<file path="config.mk">
export PLATFORM = asap7
export DESIGN_NAME = uart_tx_feeder
export DESIGN_NICKNAME = d
export VERILOG_FILES = /design/src/rtl/uart_tx_feeder.sv
export SDC_FILE = /design/constraint.sdc
export NUM_CORES = 1
export LEC_CHECK = 0
export BUFFER_PORTS_ARGS = -buffer_cell BUFx2_ASAP7_75t_R
export CAP_MARGIN = 20
export CORE_ASPECT_RATIO = 1.75
export CORE_UTILIZATION = 51
export CORNER = TC
export CTS_BUF_LIST = BUFx2_ASAP7_75t_R
export CTS_CLUSTER_SIZE = 12
export DETAILED_ROUTE_END_ITERATION = 12
export PLACE_DENSITY = 0.78
export SYNTH_ARGS = -nofsm -noshare
export SYNTH_HDL_FRONTEND = slang
export SYNTH_SLANG_ARGS = --single-unit
</file>
<file path="constraint.sdc">
# times in ps, capacitances in fF
create_clock -name clk -period 392 [get_ports clk]
set_clock_uncertainty 15 [all_clocks]
set_input_delay 98 -clock clk [delete_from_list [all_inputs] [get_ports clk]]
set_output_delay 98 -clock clk [all_outputs]
set_load 0.5 [all_outputs]
</file>
<file path="src/rtl/uart_tx_feeder.sv">
// Byte FIFO plus launch FSM feeding a UART transmitter: one Data_Valid pulse per byte, P_DATA held for the frame.
// Optional sticky overflow flag OVF is built when TX_FEEDER_OVF_EN is defined.
module uart_tx_feeder #(
  parameter int DATA_WIDTH = 8,
  parameter int DEPTH      = 8
) (
  input  logic                  clk,
  input  logic                  rst_n,
  input  logic [DATA_WIDTH-1:0] WR_DATA,
  input  logic                  WR_EN,
  output logic                  FULL,
  output logic                  EMPTY,
  input  logic                  Busy,
  output logic [DATA_WIDTH-1:0] P_DATA,
  output logic                  Data_Valid
`ifdef TX_FEEDER_OVF_EN
  ,
  output logic                  OVF
`endif
);

  localparam int AW = $clog2(DEPTH);

  typedef enum logic [1:0] {
    IDLE,
    LAUNCH,
    WAIT_BUSY,
    WAIT_DONE
  } state_t;

  logic [DATA_WIDTH-1:0] mem [DEPTH];
  logic [AW:0]           wr_ptr, rd_ptr, wr_ptr_nxt, rd_ptr_nxt;
  logic                  wr_acc, pop;
  state_t                state, state_nxt;

  // FULL is the registered flag, so a pop in the same cycle cannot rescue a write.
  assign wr_acc     = WR_EN & ~FULL;
  assign wr_ptr_nxt = wr_ptr + (AW+1)'(wr_acc);
  assign rd_ptr_nxt = rd_ptr + (AW+1)'(pop);

  always_ff @(posedge clk) begin
    if (wr_acc) mem[wr_ptr[AW-1:0]] <= WR_DATA;
  end

  always_comb begin
    state_nxt = state;
    pop       = 1'b0;
    case (state)
      IDLE: begin
        if (!EMPTY) begin
          pop       = 1'b1;
          state_nxt = LAUNCH;
        end
      end
      LAUNCH:    state_nxt = WAIT_BUSY;
      WAIT_BUSY: if (Busy) state_nxt = WAIT_DONE;
      WAIT_DONE: if (!Busy) state_nxt = IDLE;
      default:   state_nxt = IDLE;
    endcase
  end

  always_ff @(posedge clk or negedge rst_n) begin
    if (!rst_n) begin
      wr_ptr     <= '0;
      rd_ptr     <= '0;
      FULL       <= 1'b0;
      EMPTY      <= 1'b1;
      state      <= IDLE;
      P_DATA     <= '0;
      Data_Valid <= 1'b0;
    end else begin
      wr_ptr     <= wr_ptr_nxt;
      rd_ptr     <= rd_ptr_nxt;
      FULL       <= (wr_ptr_nxt[AW] != rd_ptr_nxt[AW]) &&
                    (wr_ptr_nxt[AW-1:0] == rd_ptr_nxt[AW-1:0]);
      EMPTY      <= (wr_ptr_nxt == rd_ptr_nxt);
      state      <= state_nxt;
      Data_Valid <= (state_nxt == LAUNCH);
      if (pop) P_DATA <= mem[rd_ptr[AW-1:0]];
    end
  end

`ifdef TX_FEEDER_OVF_EN
  always_ff @(posedge clk or negedge rst_n) begin
    if (!rst_n)            OVF <= 1'b0;
    else if (WR_EN && FULL) OVF <= 1'b1;
  end
`endif

endmodule

</file>
==> flow_summary.ini, run 1 <==
[floorplan]
start_util = 0.5257
fp.dieH_um = 15.81
die_w_um = 9.890
num_rows = 50
dieArea_um2 = 156.3
core_area_um2 = 105.7
pin_count = 23

[synth]
avgSynthCellArea_um2 = 0.1355
synth_comb_area_leader = simple AND/OR/NAND/NOR gates
synth_xor_area_frac = 0.03227
ys_seq_elements = 85
yosys.area_share.simple = 0.2107
synth_sequential_area_ratio = 0.4791
synth_warnings = 1
synthAdderAreaFrac = 0
synth.distinct_cells = 27
netlist_area_um2 = 55.56
synth-compound-area-share = 0.1965
synth_cells = 410

[drt]
drc = 0
drt_first_pass_iters = 4
m2_length_um = 362
wl_um = 979
wire_per_inst_um = 1.796
m4_length_um = 64
wl_m3_um = 511
route.vias.total = 3483
postRouteAntennaNets = 0
drt_iter0_drc = 56
vias_per_cell = 6.391
route.top_layer_used = M5

[place]
gp_congestion = 0.5527
placed_cell_area_um2 = 59.18
io_buffers = 22
hpwl_um = 691.6

[clocking]
htree_levels = 3
clk_latency_ps = 68
postCtsHoldBufs = 0
clkSlewWorstSetupHoldPaths_ps = 40
clock-root-buffer = BUFx2
post-cts-setup-buffers = 0
cts.sinks = 85
clockBufferDepth = 2
numCtsBuffers = 9
cts_resized = 0
cts_tree = built

[worst_setup_path]
cp-start-kind = flop
r2r_cells = 5
cp_slowest_cell = DFFASRHQNx1
worstPathArrival_ps = 379
crit_chain = INVx2, NAND2x1, OA211x2, OR5x1, OA21x2
crit_type = reg2reg
cp_max_fo = 32
cp_slowest_stage_delay_ps = 97
endpoint_kind = flop
critPathRequiredTime_ps = 441

[cells_and_area]
fin_area_um2 = 60.26
drive_above_1_share = 0.2809
antennaDiodeCount = 0
area_delta_synth_final_pct = 8.450
final_nets = 453

[grt]
grt_pass1_wl_um = 1562
grtUsageTotal = 0.07989
grt_overflow = 0
grt_max_degree = 33
first_global_vias = 3313

[power_and_ir_drop]
vdd_drop_max_mv = 3.795
powerDensity_nw_per_um2 = 20500
p_total_w = 0.001235
p_leak_nw = 42.64

[timing]
worst_pin_slew_ps = 160.9
holdWs_ps = 17.58
fmax_mhz = 3030
relSlewSlack = 0.4971
rsz0062_at_grt = no
period_share = 0.8418
hold_violations = 0
period_minus_slack_ps = 330.0
setup_viol = 0
drv_slew = 0
fin_setup_tns_ps = 0

[min_path]
hp-class = in2async

[outcome]
status = complete, no violations

[flow_run]
drv_cap = 0
==> worst max-delay path: cells and delay by family, from the launching register on <==
family | cells | cell delay [ps]
buffers and inverters | 1 | 82
AND/OR/NAND/NOR | 2 | 69
flip-flops | 1 | 97
AO/OA/AOI/OAI | 2 | 62
==> cell usage in the layout, fill, tap and decap left out, types with 3 or more instances in the layout <==
cell type and count:
OA21x2 33, XNOR2x2 8, INVx2 3, AND5x1 3, AND2x2 4, INVx1 49
OR4x1 4, NOR2x1 42, BUFx3 5, OR3x1 3, OA211x2 32, TIEHIx1 21
NAND2x1 57, DFFASRHQNx1 21, OR5x1 8, DFFHQNx1 64, AO21x1 41, BUFx2 34
==> synthesized netlist by cell type <==
master,count,area (µm²)
OA211x2,32,3.732
XOR2x2,1,0.1604
BUFx3,2,0.1750
BUFx2,22,1.604
AO21x1,41,3.587
AND2x2,4,0.3499
AND5x1,3,0.3499
BUFx6f,3,0.4374
INVx2,2,0.1166
INVx1,49,2.143
AND4x1,2,0.2041
NAND3x1,1,0.1604
OAI21x1,2,0.2333
NOR2x1,42,3.674
OR3x1,3,0.2624
NAND2x1,57,4.986
AND4x2,2,0.2333
OR5x1,8,0.9331
NOR2x2,1,0.1458
XNOR2x1,1,0.1750
TIEHIx1,1,0.04374
DFFHQNx1,64,18.66
OA21x2,33,3.368
XNOR2x2,8,1.283
DFFASRHQNx1,21,7.961
OR4x1,4,0.4082
XOR2x1,1,0.1750
==> cell type report <==
type	instances	area, µm²
Inverter	51	2.260
Clock buffer	12	0.8748
Sequential cell	85	26.62
Tie cell	21	0.9185
Multi-Input combinational cell	246	24.42
Clock inverter	3	0.2041
Timing Repair Buffer	27	2.041
Tap cell	100	2.916
Fill cell	541	45.45
==> final timing paths <==
kind	startpoint	endpoint	slack [ps]
max	rd_ptr[0]$_DFF_PN0_	P_DATA[1]$_DFFE_PN0P_	62
min	rst_n	P_DATA[7]$_DFFE_PN0P_	18
max reg2reg	rd_ptr[0]$_DFF_PN0_	P_DATA[1]$_DFFE_PN0P_	62
min reg2reg	mem[1][0]$_DFFE_PP_	mem[1][0]$_DFFE_PP_	49
max in group asynchronous	rst_n	EMPTY$_DFF_PN1_	287
min in group clk	Busy	state[0]$_DFF_PN0_	31
==> power breakdown <==
part | internal, W | total (W) | switching [W]
registers | 0.000476 | 0.000581 | 0.000104
logic | 0.000294 | 0.000540 | 0.000246
clock network | 0.0000332 | 0.000115 | 0.0000815
total | 0.000803 | 0.00124 | 0.000432
==> layer usage <==
layer | global-route usage | vias to the layer above
M6 | 0 | 0
M1 | - | 1384
M2 | 0.1610 | 1907
M7 | 0 | -
M3 | 0.1725 | 158
M5 | 0.03619 | 0
M4 | 0.01892 | 34
==> registers in the layout (all words and copies together) (netlist names) <==
name,cells
Data_Valid,1
EMPTY,1
FULL,1
P_DATA,8
mem,64
rd_ptr,4
state,2
wr_ptr,4
==> cell families after synthesis <==
family,Yosys count
DFF,85
AOI/OAI and AO/OA,108
xor gates and xnor gates,11
buffers and inverters,78
other,1
and+or+nand+nor,127
==> through the flow <==
step	util	setup WS [ps]	std cells
2_1_floorplan	-	76.47	430
3_3_place_gp	0.5599	64.81	530
3_5_place_dp	0.5599	59.11	530
4_1_cts	0.5701	67.13	545
5_1_grt	0.5701	55.01	545
6_report	0.5701	62.00	545
(Power assumes the default switching activity.)
==> run 2: changes to the inputs <==
--- a/config.mk
+++ b/config.mk
@@ -13,7 +13,7 @@
 export CTS_BUF_LIST = BUFx2_ASAP7_75t_R
 export CTS_CLUSTER_SIZE = 12
 export DETAILED_ROUTE_END_ITERATION = 12
-export PLACE_DENSITY = 0.78
+export PLACE_DENSITY = 0.81
 export SYNTH_ARGS = -nofsm -noshare
 export SYNTH_HDL_FRONTEND = slang
 export SYNTH_SLANG_ARGS = --single-unit
==> constraint.sdc (replaced) <==
# times in ps, capacitances in fF
create_clock -name clk -period 300 [get_ports clk]
set_clock_uncertainty 15 [all_clocks]
set_input_delay 75 -clock clk [delete_from_list [all_inputs] [get_ports clk]]
set_output_delay 75 -clock clk [all_outputs]
set_load 0.5 [all_outputs]
==> flow_summary.ini, run 2 (synthesis gave the netlist of run 1 again) <==
[outcome]
status = complete, no violations

[cells_and_area]
final_util = 0.5857
layout_commonest_cell = DFFHQNx1
antennaDiodeCount = 0
area_delta_synth_final_pct = 11.42
final_cell_mix = DFFHQNx1, NAND2x1, INVx1
nFillCells = 538
final_cells = 559
final_nets = 466
largest_reg_flops = 64
drive_above_1_share = 0.3028

[grt]
first_global_vias = 3281
grt_pass1_wl_um = 1558
grtUsageTotal = 0.07980
grt_overflow = 0
grt_max_degree = 26

[clocking]
clkSlewWorstSetupHoldPaths_ps = 42
clock-root-buffer = BUFx2
cts_resized = 0
cts.sinks = 85
clk_latency_ps = 67
clockBufferDepth = 2
htree_levels = 3
numCtsBuffers = 9
post-cts-setup-buffers = 0
postCtsHoldBufs = 1
cts_tree = built

[timing]
worst_pin_slew_ps = 89.52
relSlewSlack = 0.7202
period_minus_slack_ps = 285.6
rsz0062_at_grt = no
fmax_mhz = 3502
fin_setup_tns_ps = 0
hold_violations = 0
drv_slew = 0
period_share = 0.9519
holdWs_ps = 9.427
setup_viol = 0

[floorplan]
core_area_um2 = 105.7
start_util = 0.5257
num_rows = 50
pin_count = 23
fp.dieH_um = 15.81
dieArea_um2 = 156.3
die_w_um = 9.890

[worst_setup_path]
worstPathArrival_ps = 320
critPathRequiredTime_ps = 335
cp_max_fo = 7
endpoint_kind = flop
crit_type = reg2reg
cp-start-kind = flop

[place]
hpwl_um = 699
dpl.cell_count = 542
gp_congestion = 0.5668
io_buffers = 22

[min_path]
hp-class = in2async

[power_and_ir_drop]
vdd_drop_max_mv = 5.523
powerDensity_nw_per_um2 = 26630
p_leak_nw = 45.66

[drt]
drt_iter0_drc = 62
route.vias.total = 3508
wire_per_inst_um = 1.741
wl_m3_um = 530
route.top_layer_used = M5
vias_per_cell = 6.275
m4_length_um = 70
postRouteAntennaNets = 0
drt_first_pass_iters = 4
m2_length_um = 340
wl_um = 973
drc = 0

[flow_run]
drv_cap = 0
-- run 2: final timing paths --
check                           slack (ps)                    end  cells past startpoint                start
worst max-delay path                    14         FULL$_DFF_PN0_                      5   state[0]$_DFF_PN0_
worst min-delay path                     9  P_DATA[7]$_DFFE_PN0P_                      2                rst_n
worst max register to register          14         FULL$_DFF_PN0_                      5   state[0]$_DFF_PN0_
worst min register to register          49    mem[1][5]$_DFFE_PP_                      2  mem[1][5]$_DFFE_PP_
max in group asynchronous              203        EMPTY$_DFF_PN1_                      2                rst_n
min in group clk                        11     state[0]$_DFF_PN0_                      2                 Busy
-- run 2: cell type report --
type / count / area, µm² / area share
Inverter: 51 / 2.260 / 0.03650
Clock inverter: 3 / 0.1895 / 0.003062
Timing Repair Buffer: 40 / 3.630 / 0.05864
Tap cell: 100 / 2.916 / 0.04710
Multi-Input combinational cell: 246 / 24.42 / 0.3945
Tie cell: 21 / 0.9185 / 0.01484
Sequential cell: 85 / 26.62 / 0.4301
Clock buffer: 13 / 0.9477 / 0.01531
-- run 2: metrics by stage --
stage / setup slack [ps] / cell area (µm²) / total power, W
global placement: 18.00 / 60.70 / 0.001495
global route: 8.054 / 61.91 / 0.001706
finish: 14.42 / 61.91 / 0.001649
floorplan: 7.465 / 56.44 / 0.001403
CTS: 15.71 / 61.91 / 0.001649
detailed placement: 12.61 / 60.70 / 0.001508
-- run 2: routing by layer --
layer  vias to the layer above  track usage
M1                        1411            -
M2                        1912       0.1612
M3                         160       0.1745
M4                          25      0.02074
M5                           0      0.03087
M6                           0            0
M7                           -            0
-- run 2: worst max-delay path, stage by stage, from the launching register on --
cell         delay, ps
DFFASRHQNx1         76
NAND3x1             44
OR3x1               31
XNOR2x2             39
XNOR2x2             31
AND4x2              33
-- run 2: power breakdown --
| part | internal (W) | switching (W) |
|---|---|---|
| logic | 0.000411 | 0.000335 |
| registers | 0.000622 | 0.000127 |
| clock network | 0.0000461 | 0.000107 |
==> run 3: changes to the inputs <==
--- a/config.mk
+++ b/config.mk
@@ -13,7 +13,7 @@
 export CTS_BUF_LIST = BUFx2_ASAP7_75t_R
 export CTS_CLUSTER_SIZE = 12
 export DETAILED_ROUTE_END_ITERATION = 12
-export PLACE_DENSITY = 0.81
+export PLACE_DENSITY = 0.73
 export SYNTH_ARGS = -nofsm -noshare
 export SYNTH_HDL_FRONTEND = slang
 export SYNTH_SLANG_ARGS = --single-unit
==> flow_summary.ini, run 3 (synthesis gave the netlist of run 1 again) <==
[timing]
fin_setup_tns_ps = 0
period_share = 0.9699
setup_viol = 0
relSlewSlack = 0.7174
drv_slew = 0
worst_pin_slew_ps = 90.43
period_minus_slack_ps = 291.0
hold_violations = 0
rsz0062_at_grt = no
fmax_mhz = 3437
holdWs_ps = 10.17

[outcome]
status = complete, no violations

[clocking]
clock-root-buffer = BUFx2
numCtsBuffers = 9
post-cts-setup-buffers = 0
cts_tree = built
clkSlewWorstSetupHoldPaths_ps = 43
clockBufferDepth = 2
clk_latency_ps = 68
cts.sinks = 85
htree_levels = 3

[min_path]
hp-class = in2async

[drt]
postRouteAntennaNets = 0
m4_length_um = 60
drt_iter0_drc = 78
drc = 0
route.top_layer_used = M5
wire_per_inst_um = 1.710
vias_per_cell = 6.195
wl_m3_um = 523
wl_um = 963
m2_length_um = 356
drt_first_pass_iters = 4
route.vias.total = 3488

[grt]
grtUsageTotal = 0.07916
grt_pass1_wl_um = 1544
grt_overflow = 0
grt_max_degree = 33
first_global_vias = 3311

[worst_setup_path]
cp-start-kind = flop
crit_type = reg2reg
cp_max_fo = 19
r2r_cells = 5
endpoint_kind = flop
critPathRequiredTime_ps = 335
worstPathArrival_ps = 326

[cells_and_area]
nFillCells = 586
drive_above_1_share = 0.3089
area_delta_synth_final_pct = 11.60
antennaDiodeCount = 0
final_nets = 470
final_cell_mix = DFFHQNx1, NAND2x1, INVx1
largest_reg_flops = 64
layout_commonest_cell = DFFHQNx1

[floorplan]
core_area_um2 = 105.7
die_w_um = 9.890
start_util = 0.5257
pin_count = 23
fp.dieH_um = 15.81
dieArea_um2 = 156.3
num_rows = 50

[flow_run]
drv_cap = 0

[place]
gp_congestion = 0.5492
hpwl_um = 693.4
io_buffers = 22

[power_and_ir_drop]
p_leak_nw = 45.54
powerDensity_nw_per_um2 = 26550
vdd_drop_max_mv = 4.700
[run 3: cell count changes in the layout (fill, tap and decap cells not counted)]
| cell | previous run | this run |
|---|---|---|
| INVx4 | 0 | 3 |
| INVx3 | 1 | 2 |
| BUFx2 | 36 | 34 |
| BUFx3 | 9 | 17 |
| INVx2 | 4 | 3 |
| BUFx6f | 8 | 3 |
[run 3: final cells by class]
class                           instances  area (µm²)  area share
Clock inverter                          6      0.4666    0.007524
Multi-Input combinational cell        246       24.42      0.3938
Tap cell                              100       2.916     0.04703
Tie cell                               21      0.9185     0.01481
Inverter                               51       2.260     0.03644
Sequential cell                        85       26.62      0.4293
Clock buffer                           10      0.7290     0.01176
Timing Repair Buffer                   44       3.674     0.05925
[run 3: repair_timing]
item / CTS / global route
hold endpoints to repair: 20 / 1
resized for setup: 0 / 0
hold buffers: 1 / 1
[run 3: metrics by stage]
step,power [W],cell area [µm²],utilization,instances,setup slack [ps]
after floorplan,0.001403,56.44,-,430,7.465
after global placement,0.001488,60.67,0.5739,545,15.29
after detailed placement,0.001501,60.67,0.5739,545,16.08
after CTS,0.001649,61.94,0.5859,562,11.03
after global routing,0.001705,62.01,0.5866,563,2.199
final,0.001647,62.01,0.5866,563,9.045
[run 3: worst max-delay path: stages, from the launching register on]
cell	delay, ps
DFFASRHQNx1	86
BUFx6f	38
OR3x1	37
XNOR2x2	30
XNOR2x2	30
AND4x2	34
[run 3: power breakdown]
part           leakage, nW  internal (W)  switching [W]
clock network         1.19     0.0000419       0.000117
logic                 25.9      0.000408       0.000334
registers             18.4      0.000622       0.000124
total                 45.5       0.00107       0.000575
[run 3: worst paths after layout]
check,startpoint,slack [ps],end
max in group asynchronous,rst_n,204,EMPTY$_DFF_PN1_
worst max-delay path,rd_ptr[0]$_DFF_PN0_,9,FULL$_DFF_PN0_
min in group clk,WR_DATA[1],18,mem[6][1]$_DFFE_PP_
worst max register to register,rd_ptr[0]$_DFF_PN0_,9,FULL$_DFF_PN0_
worst min-delay path,rst_n,10,Data_Valid$_DFF_PN0_
worst min register to register,mem[1][0]$_DFFE_PP_,49,mem[1][0]$_DFFE_PP_
[run 3: per-layer routing]
metal	track usage	vias up
M6	0	0
M1	-	1418
M2	0.1591	1939
M7	0	-
M5	0.02767	0
M4	0.01892	15
M3	0.1772	116
